**src/rtl/voice_alloc.sv**
```systemverilog
// Polyphonic voice allocator: serial note-on/off requests scan the voice table one voice per cycle,
// then retrigger, assign, steal or release a voice and publish the active mask and per-voice notes.
`ifndef OSC_VOICES
`define OSC_VOICES 8
`endif

module voice_alloc #(
  parameter  int VOICES = `OSC_VOICES,
  parameter  int NOTE_W = 7,
  localparam int IDX_W  = $clog2(VOICES)
) (
  input  logic                     clk_i,
  input  logic                     rst_i,
  input  logic                     req_valid_i,
  output logic                     req_ready_o,
  input  logic                     req_on_i,
  input  logic [NOTE_W-1:0]        req_note_i,
  output logic                     rsp_valid_o,
  output logic                     rsp_ok_o,
  output logic [IDX_W-1:0]         rsp_voice_o,
  output logic [VOICES-1:0]        voice_active_o,
  output logic [VOICES*NOTE_W-1:0] voice_note_o,
  output logic [VOICES-1:0]        voice_trig_o
);

  typedef enum logic [1:0] {
    IDLE   = 2'd0,
    SCAN   = 2'd1,
    COMMIT = 2'd2
  } state_t;

  state_t r_state;
  state_t w_state_next;

  logic [VOICES-1:0] r_active;
  logic [NOTE_W-1:0] r_note [VOICES];
  logic [VOICES-1:0] r_trig;
  logic [IDX_W-1:0]  r_steal;

  logic              r_req_on;
  logic [NOTE_W-1:0] r_req_note;
  logic [IDX_W-1:0]  r_idx;
  logic              r_match_found;
  logic [IDX_W-1:0]  r_match_idx;
  logic              r_free_found;
  logic [IDX_W-1:0]  r_free_idx;

  logic              w_accept;
  logic              w_last;
  logic [IDX_W-1:0]  w_voice;
  logic              w_ok;

  assign req_ready_o = (r_state == IDLE) && !rst_i;
  assign w_accept    = req_valid_i && req_ready_o;
  assign w_last      = (r_idx == IDX_W'(VOICES - 1));

  always_ff @(posedge clk_i) begin
    if (rst_i) begin
      r_state <= IDLE;
    end else begin
      r_state <= w_state_next;
    end
  end

  always_comb begin
    w_state_next = r_state;
    case (r_state)
      IDLE:    if (w_accept) w_state_next = SCAN;
      SCAN:    if (w_last) w_state_next = COMMIT;
      COMMIT:  w_state_next = IDLE;
      default: w_state_next = IDLE;
    endcase
  end

  // Resolution priority: matching voice, then lowest free voice, then the steal pointer.
  always_comb begin
    w_voice = '0;
    w_ok    = 1'b0;
    if (r_req_on) begin
      w_ok = 1'b1;
      if (r_match_found)     w_voice = r_match_idx;
      else if (r_free_found) w_voice = r_free_idx;
      else                   w_voice = r_steal;
    end else if (r_match_found) begin
      w_ok    = 1'b1;
      w_voice = r_match_idx;
    end
  end

  assign rsp_valid_o = (r_state == COMMIT);
  assign rsp_ok_o    = rsp_valid_o && w_ok;
  assign rsp_voice_o = rsp_valid_o ? w_voice : '0;

  always_ff @(posedge clk_i) begin
    if (rst_i) begin
      r_active      <= '0;
      r_trig        <= '0;
      r_steal       <= '0;
      r_req_on      <= 1'b0;
      r_req_note    <= '0;
      r_idx         <= '0;
      r_match_found <= 1'b0;
      r_match_idx   <= '0;
      r_free_found  <= 1'b0;
      r_free_idx    <= '0;
      for (int k = 0; k < VOICES; k++) r_note[k] <= '0;
    end else begin
      r_trig <= '0;
      case (r_state)
        IDLE: begin
          if (w_accept) begin
            r_req_on      <= req_on_i;
            r_req_note    <= req_note_i;
            r_idx         <= '0;
            r_match_found <= 1'b0;
            r_match_idx   <= '0;
            r_free_found  <= 1'b0;
            r_free_idx    <= '0;
          end
        end
        SCAN: begin
          if (!r_match_found && r_active[r_idx] && (r_note[r_idx] == r_req_note)) begin
            r_match_found <= 1'b1;
            r_match_idx   <= r_idx;
          end
          if (!r_free_found && !r_active[r_idx]) begin
            r_free_found <= 1'b1;
            r_free_idx   <= r_idx;
          end
          r_idx <= w_last ? '0 : r_idx + 1'b1;
        end
        COMMIT: begin
          if (r_req_on) begin
            r_trig[w_voice] <= 1'b1;
            if (!r_match_found) begin
              r_note[w_voice] <= r_req_note;
              if (r_free_found) begin
                r_active[w_voice] <= 1'b1;
              end else begin
                r_steal <= (r_steal == IDX_W'(VOICES - 1)) ? '0 : r_steal + 1'b1;
              end
            end
          end else if (r_match_found) begin
            r_active[r_match_idx] <= 1'b0;
          end
        end
        default: ;
      endcase
    end
  end

  assign voice_active_o = r_active;
  assign voice_trig_o   = r_trig;

  for (genvar gi = 0; gi < VOICES; gi++) begin : g_note_out
    assign voice_note_o[gi*NOTE_W +: NOTE_W] = r_note[gi];
  end

endmodule
```
**config.mk**
```make
export PLATFORM = asap7
export DESIGN_NAME = voice_alloc
export DESIGN_NICKNAME = d
export VERILOG_FILES = /design/src/rtl/voice_alloc.sv
export SDC_FILE = /design/constraint.sdc
export NUM_CORES = 1
export LEC_CHECK = 0
export BUFFER_PORTS_ARGS = -buffer_cell BUFx2_ASAP7_75t_R
export CORE_UTILIZATION = 35
export CORNER = TC
export CTS_CLUSTER_SIZE = 10
export DETAILED_ROUTE_END_ITERATION = 7
export PLACE_DENSITY = 0.62
export RECOVER_POWER = 50
export SLEW_MARGIN = 20
export SYNTH_ARGS = -nofsm -noshare
export SYNTH_HDL_FRONTEND = slang
export SYNTH_SLANG_ARGS = --single-unit
```
**constraint.sdc**
```tcl
# times in ps, capacitances in fF
create_clock -name clk_i -period 660 [get_ports clk_i]
set_clock_uncertainty 10 [all_clocks]
set_input_delay 33 -clock clk_i [delete_from_list [all_inputs] [get_ports clk_i]]
set_output_delay 33 -clock clk_i [all_outputs]
set_load 2 [all_outputs]
```
After elaboration in Yosys (flattened, before gate mapping)
Memories as Yosys holds them, arrays and structs flattened. A register that Yosys moved wholly into a read port is not among the register bits. Cells that the tools add are included.

Memory bits (writable): 56. Output and inout port bits: 78. Bits of input ports: 11. Word-level logic and storage cells: 106. Flip-flop bits (word level): 40. Memories: 1.

$lt $le $gt $ge: 5. Eq/ne operators: 10. Multiplexer cells: 45. Reduce and logical (&&, ||, !) cells: 25. Add/sub/neg operators: 2. Bitwise logic cells: 7.

Memories: r_note (words 8, width 7, rd ports 9, clocked after Yosys merged registers in 1, wr ports 8, RTL line 36) `logic [NOTE_W-1:0] r_note [VOICES];`.

Operators by type and width (count): $mux 3 (13); $mux 8 (4); $pmux 3 s2 (3); $mux 1 (16); $lt 3x4->1 const B (3); $ne 2x2->1 const B (5); $and 8x8->8 (1); $logic_and 1x1->1 (8); $not 8->8 (1); $or 8x8->8 (1); $reduce_and 4->1 (2); $eq 7x7->1 (1); $mux 7 (1); $reduce_or 7->1 (1); $add 3x1->3 const B (2); $demux 1 s3 (2); $eq 3x3->1 const B (2); $ge 3x1->1 const B (2); $reduce_and 2->1 (3); $reduce_and 3->1 (2); $reduce_bool 2->1 (3); $logic_not 1->1 (4); $mux 2 (2); $not 1->1 (4); other kinds (7) (8).

Longest topological paths before layout
Gate-level depths: netlist of the first run.

Depth after elaboration: 11. Gate-level depth with buffers: 10. Depth with buffers taken out: 8.

Worst setup path before layout of the first run
Ideal clock, no wire load.

Kind: register -> register. Start point: reg (tool-made name). End point: reg r_match_found. Clock period less this slack: 347.0 ps. Stages on the path, launching flop included: 10. Arrival time: 319.8 ps. Data required time: 632.8 ps. Buffers on the path: 2. Setup time: 17.2 ps. Path slack: 313.0 ps. Cell sequence: DFFHQNx1 -> BUFx12f -> BUFx12f -> OA211x2 -> OR3x1 -> NAND3x1 -> AND4x1 -> AND5x2 -> AO32x1 -> AND2x2.

RTL lines: end signal, assigned (RTL line 102) `r_match_found <= 1'b0;`; end signal, assigned (RTL line 115) `r_match_found <= 1'b0;`; end signal, assigned (RTL line 123) `r_match_found <= 1'b1;`; end, declared (RTL line 43) `logic r_match_found;`.

==> out/results.md, run 1 <==
## Critical path
- CP cell instances: BUFx16f -> BUFx16f -> NAND2x1 -> OA211x2 -> AO21x1 -> OAI21x1 -> AND4x1 -> AND5x2 -> AO32x1 -> AND2x2
- type of the setup path with the least slack: reg2reg
- arrival time of data at the critical path endpoint: 452 ps
- type of element capturing the critical path: flop
- slowest cell on the critical path: DFFHQNx2
- count of buffer and inverter cells on the critical path: 2
- largest incremental delay on the critical path: 78 ps
- Startpoint Class: flop
- library cell appearing most often on the critical path: BUFx16f
- Worst path top cell family by delay: simple AND/OR/NAND/NOR gates
- r2r endpoint: r_match_found
- FF-to-FF setup slack: 253 ps
- cells on worst reg2reg path: 10
- CP required: 705 ps
- biggest fanout along the worst timing path: 27

## Logic synthesis
- Cells after Synth: 612
- number of warning messages in the yosys log: 1
- cell types occupying the most area after synthesis: DFFHQNx1 39%, OAI21x1 11%, OR3x1 9.7%, INVx1 5.7%, NAND2x1 5.0%
- average footprint of a synthesized cell: 0.121 sq um
- syn nets: 623
- area of the mapped netlist: 74.2 sq um
- proportion of register bits with asynchronous set or reset after synthesis: 0%
- post-synthesis sequential area ratio: 38.9%
- flip-flop and latch count after synthesis: 99
- cell type with the highest aggregate area in the netlist: DFFHQNx1
- most used flip-flop cell after synthesis: DFFHQNx1
- distinct cell type count after synthesis: 29
- Synth top area share: 38.9%

## Global routing
- remaining global-route overflow: 0
- first-pass GRT wire length: 2690 um
- maximum number of pins on one net before global-route repair: 85
- global-route usage over all layers: 7.56%
- via count of the first global-routing pass: 5299

## Run
- reported max-cap violation count: 0

## Placed design
- pre-CTS setup slack: 216 ps
- GPL Wtd Cong: 0.576
- HPWL after detailed placement: 1300 um
- number of placed cells counting well taps: 772
- port bufs: 88

## Timing
- Slew Limit Fails: 0
- final worst-path setup slack: 253 ps
- post-layout minimum cycle time: 407 ps
- Relative slew margins: 43.7%
- RSZ-0062 raised after global routing: false
- post-route clock period utilization: 61.7%
- Min Hold Slack: 7.50 ps
- Setup Total Neg Slack: 0 ps
- endpoints failing hold: 0
- Worst-Margin Slew: 180 ps
- setup-violating endpoint count in the final report: 0
- maximum clock frequency: 2460 MHz

## Floorplanning
- Initial Util: 35.7%
- Die X: 16.6 um
- die area: 274 sq um
- number of core rows: 53
- number of I/O pins: 89
- die height: 16.6 um
- core footprint: 208 sq um

## Route
- DRC violation total after the first TritonRoute iteration: 130
- via count: 5660
- total detailed-routing wirelength: 1730 um
- count of TritonRoute iterations in the first routing pass: 4
- final routed wire length divided by cell count: 2.13 um
- detail-routed via count per cell: 6.97
- antenna-violating nets left: 0
- DRC violation count after routing: 0

## Final layout
- antenna cell count: 0
- share of layout cells above drive strength 1: 30.3%
- final core occ: 41.1%
- layout overhead on the synthesized area: 15.3%
- post-route non-filler standard cell count: 812
- net count of the finished layout: 712

## Worst hold path
- HP Class: in2reg
- endpoint of the worst hold path: r_req_note[5]
- Hold Startpoint: req_note_i[5]
- Hold Crit Depth: 4

## Power
- Pleak: 84.2 nW
- Power Dens Cells: 4070 nW/um^2
- Peak VDD IR: 1.22 mV

## Clock network
- CTS Buf Count: 9
- Clock Path Buffers: 2
- clock input transition at the sequential cells of the worst setup and hold paths: 30 ps
- Num Clock Sinks: 99
- count of instances resized after the clock tree is built: 0
- insertion delay of the later-clocked pin in the worst-skew pair: 68 ps
- TritonCTS clock tree: done
- number of H-tree levels: 3
- Clock Tree Root: BUFx4

## Status
- outcome: complete, no violations

==> metrics by stage <==
stage | area [sq um] | power [mW]
floorplan | 74.2 | 0.236
global placement | 80.7 | 0.238
detailed placement | 80.7 | 0.238
CTS | 84.1 | 0.347
global route | 85.5 | 0.357
finish | 85.5 | 0.348
==> state kept, by name (all words and copies together) (netlist names), named ones only <==
| signal | flops |
|---|---|
| r_free_found | 1 |
| r_state | 2 |
| r_note | 56 |
| r_match_found | 1 |
| voice_trig_o | 8 |
| voice_active_o | 8 |
| r_req_note | 7 |
| r_match_idx | 3 |
| r_free_idx | 3 |
| r_idx | 3 |
| r_steal | 3 |
| r_req_on | 1 |
==> layout by cell type, fill, tap and decap left out, drive strengths merged <==
master  netlist  final
OAI22         2      2
AND2         31     31
NAND3         2      2
AND4          4      4
AND5          1      1
BUF          35    127
AOI211        3      3
INV          96     98
OR2           2      2
AO21         35     35
OA22          3      3
OA211        23     23
OR4           2      2
AO221         4      4
OAI21        68     68
AOI21         5      5
AND3         14     14
AO32          2      2
OR3          82     82
NAND2        42     42
NOR3          1      1
OA21         22     22
NOR2         31     31
DFFHQN       99     99
OR5           1      1
XNOR2         2      2
==> area by class of cell <==
type | count | area (sq um)
Tap cell | 106 | 3.09
Fill cell | 1072 | 122
Clock buffer | 14 | 1.82
Multi-Input combinational cell | 382 | 38.1
Sequential cell | 99 | 28.9
Clock inverter | 2 | 0.175
Timing Repair Buffer | 113 | 9.24
Inverter | 96 | 4.20
==> per-layer routing <==
layer  vias up  GRT usage, %  wire length, um
M6           0             0                0
M3         330          15.2              852
M7           -             0                0
M4          56          2.52              134
M1        2213             -                -
M5           0          1.56               37
M2        3061          17.4              705
==> Yosys cell counts, types with 14 or more instances <==
master    number
NOR2x1        31
NAND2x1       42
OAI21x1       68
DFFHQNx1      99
OA211x2       23
OA21x2        22
OR3x1         82
INVx1         96
AND2x2        31
AND3x1        14
AO21x1        35
BUFx2         30
==> where the power goes <==
part           leakage (nW)  internal, mW  switching [mW]
combinational          59.8        0.0215          0.0217
sequential             21.8         0.180          0.0121
clock                  2.58        0.0533          0.0591
total                  84.2         0.255          0.0930
==> how the worst max path moves through the flow <==
stage / endpoint / slack, ps / cells past startpoint
floorplan: r_match_found / 313 / 9
global placement: r_match_found / 222 / 7
detailed placement: r_match_found / 216 / 8
CTS: r_match_found / 216 / 7
global route: r_match_found / 253 / 10
finish: r_match_found / 253 / 10
==> logic make-up (layout without fill, tap and decap cells) <==
kind of cell | after synthesis | after routing | share of synthesized area, %
XOR/XNOR | 2 | 2 | 0.432
AND/OR/NAND/NOR | 213 | 213 | 25.9
flip-flops | 99 | 99 | 38.9
AO/OA/AOI/OAI | 167 | 167 | 25.0
buffers and inverters | 131 | 225 | 9.75
==> worst register-to-register path: stages (launching register included) <==
cell and delay [ps]:
DFFHQNx2 78, BUFx16f 32, BUFx16f 42, NAND2x1 17, OA211x2 38, AO21x1 28, OAI21x1 15, AND4x1 38
AND5x2 46, AO32x1 30, AND2x2 21
==> timing repair <==
item,4_1_cts,5_1_grt
setup buffers,0,0
hold buffers,19,1
hold endpoints to repair,9,5
setup endpoints to repair,0,0
No activity file was read; power rests on OpenSTA's default activity.
==> inputs of run 2 (changes only) <==
--- a/config.mk
+++ b/config.mk
@@ -10,7 +10,7 @@
 export CORNER = TC
 export CTS_CLUSTER_SIZE = 10
 export DETAILED_ROUTE_END_ITERATION = 7
-export PLACE_DENSITY = 0.62
+export PLACE_DENSITY = 0.64
 export RECOVER_POWER = 50
 export SLEW_MARGIN = 20
 export SYNTH_ARGS = -nofsm -noshare
==> constraint.sdc (replaced) <==
# times in ps, capacitances in fF
create_clock -name clk_i -period 350 [get_ports clk_i]
set_clock_uncertainty 10 [all_clocks]
set_input_delay 17.5 -clock clk_i [delete_from_list [all_inputs] [get_ports clk_i]]
set_output_delay 17.5 -clock clk_i [all_outputs]
set_load 2 [all_outputs]
==> run 2 against run 1 <==
Net effect:
- the run now ends with negative setup slack unresolved
- critical path depth unchanged
- clock power increased by 100%
- worst hold slack worse by 5.1 ps
- flip-flop and latch count stayed put
- final cell count up 3.8%
- routed wire length grew 1.3%
- combinational power rose by 140%
- register-to-register slack got worse by 260 ps
- count of clock-buffer cells in the layout up 1
- global-route usage grew 0.087 points
- sequential power grew 80%
- maximum frequency grew 15%
- largest power group unchanged
==> out/results.md, run 2 (same netlist as run 1, synthesis figures left out) <==
## Final layout
- commonest cells after routing, fill and taps aside: 119 x BUFx2, 97 x DFFHQNx1, 95 x INVx1, 82 x OR3x1, 68 x OAI21x1
- layout overhead on the synthesized area: 18.3%
- net count of the finished layout: 743, +4.4%
- leading cell type in the layout, fill and taps excluded: BUFx2
- Most flops, register: r_note
- antenna cell count: 0, unchanged
- number of flip-flops in the largest register: 56, unchanged
- share of layout cells above drive strength 1: 33.5%, +3.2 points
- final standard cell area without fillers: 87.7 sq um, +2.6%

## Critical path
- type of element capturing the critical path: flop
- type of the setup path with the least slack: reg2reg
- CP required: 406 ps, -298 ps
- r2r endpoint: r_match_idx[1]
- cells on worst reg2reg path: 10, unchanged
- FF-to-FF setup slack: -3 ps, -256 ps
- Startpoint Class: flop
- arrival time of data at the critical path endpoint: 410 ps, -42 ps
- biggest fanout along the worst timing path: 19, -30%

## Timing
- setup-violating endpoint count in the final report: 3, +3
- final worst-path setup slack: -3.15 ps, -256 ps
- RSZ-0062 raised after global routing: true
- maximum clock frequency: 2830 MHz, +15%
- Worst-Margin Slew: 187 ps, +7.11 ps
- Slew Limit Fails: 0, unchanged
- endpoints failing hold: 0, unchanged
- post-layout minimum cycle time: 353 ps, -53.9 ps
- post-route clock period utilization: 101%, +39 points
- Relative slew margins: 41.5%, -2.2 points

## Status
- outcome: finished, violations left
- violations in the final reports: negative setup slack

## Floorplanning
- die area: 274 sq um, unchanged
- Initial Util: 35.7%, unchanged
- number of core rows: 53, unchanged
- core footprint: 208 sq um, unchanged
- die height: 16.6 um, unchanged
- number of I/O pins: 89, unchanged
- Die X: 16.6 um, unchanged

## Global routing
- remaining global-route overflow: 0, unchanged
- via count of the first global-routing pass: 5293, -0.11%
- maximum number of pins on one net before global-route repair: 73, -14%
- global-route usage over all layers: 7.64%, +0.087 points
- first-pass GRT wire length: 2710 um, +0.74%

## Clock network
- clock input transition at the sequential cells of the worst setup and hold paths: 28 ps, -2 ps
- Clock Path Buffers: 2, unchanged
- Clock Tree Root: BUFx4
- insertion delay of the later-clocked pin in the worst-skew pair: 67 ps, about the same
- TritonCTS clock tree: done
- Num Clock Sinks: 99, unchanged
- number of H-tree levels: 3, unchanged
- CTS Buf Count: 9, unchanged

## Power
- Peak VDD IR: 2.83 mV, +130%
- Power Dens Cells: 7770 nW/um^2, +91%
- power consumption: 0.681 mW, +96%
- Pleak: 88.0 nW, +4.4%

## Route
- via count: 5763, +1.8%
- DRC violation total after the first TritonRoute iteration: 112, -14%
- count of TritonRoute iterations in the first routing pass: 4, unchanged
- final routed wire length divided by cell count: 2.08 um, -2.4%
- DRC violation count after routing: 0, unchanged
- detail-routed via count per cell: 6.84, -1.9%
- antenna-violating nets left: 0, unchanged
- total detailed-routing wirelength: 1750 um, +1.3%

## Placed design
- pre-CTS setup slack: -2.32 ps, -218 ps
- port bufs: 88, unchanged
- Placement Cell Area: 83.2 sq um, +3.0%
- GPL Wtd Cong: 0.635, +10%
- HPWL after detailed placement: 1370 um, +5.2%

## Worst hold path
- Hold Startpoint: rst_i
- HP Class: in2reg
- endpoint of the worst hold path: voice_active_o[3]
- Hold Crit Depth: 4, unchanged

## Run
- reported max-cap violation count: 0, unchanged

run 2: changes by cell type in the layout (fill, tap and decap cells not counted), moves of 4 or more:
cell     change
BUFx6f       +5
BUFx2        +9
BUFx16f      -4
BUFx3       +21
run 2: critical path, stage by stage (launching register included):
cell and delay, ps:
DFFHQNx2 66, BUFx6f 30, NAND2x1 11, OA211x2 37, OR3x1 34, NAND3x1 19, AND4x1 34, AND5x2 45
BUFx6f 22, NOR2x1 11, AO221x1 30
run 2: power by group:
group | switching (mW) | internal, mW
sequential | 0.00729 | 0.340
clock | 0.111 | 0.118
combinational | 0.0584 | 0.0458
total | 0.177 | 0.505
run 2: stage by stage:
step                utilization (%)  hold WS (ps)  cells  TNS (ps)
global route                   42.2         0.848    843     -40.7
global placement               40.0          32.8    797         0
CTS                            42.1         0.594    841     -1.19
finish                         42.2          2.42    843     -8.72
floorplan                         -          14.1    612         0
detailed placement             40.0          32.8    797     -6.36
run 2: per-layer routing:
layer | global-route usage [%] | vias to the layer above | wire, um | part of all wire [%]
M1 | - | 2275 | - | -
M2 | 17.1 | 3121 | 682 | 39
M3 | 16.0 | 320 | 879 | 50
M4 | 2.50 | 47 | 158 | 9.0
M5 | 1.46 | 0 | 32 | 1.8
M6 | 0 | 0 | 0 | 0
M7 | 0 | - | 0 | 0
run 2: layout make-up:
| cell class | count | area [sq um] |
|---|---|---|
| Clock buffer | 15 | 2.13 |
| Clock inverter | 1 | 0.102 |
| Fill cell | 1079 | 120 |
| Inverter | 96 | 4.21 |
| Multi-Input combinational cell | 382 | 38.1 |
| Sequential cell | 99 | 28.9 |
| Tap cell | 106 | 3.09 |
| Timing Repair Buffer | 144 | 11.2 |
run 2: worst max-delay path by stage:
stage / to / cells past startpoint
after floorplan: r_match_found / 9
after global placement: r_match_idx[0] / 11
after detailed placement: r_match_idx[1] / 11
after CTS: r_match_idx[1] / 10
after global routing: r_match_idx[1] / 10
final: r_match_idx[1] / 10
run 2: timing repair:
action | in CTS | in global routing
endpoints found under the setup margin | 3 | 4
hold buffers | 28 | 0
endpoints found under the hold margin | 26 | 0
gates resized for setup | 3 | 0
setup buffers | 0 | 2
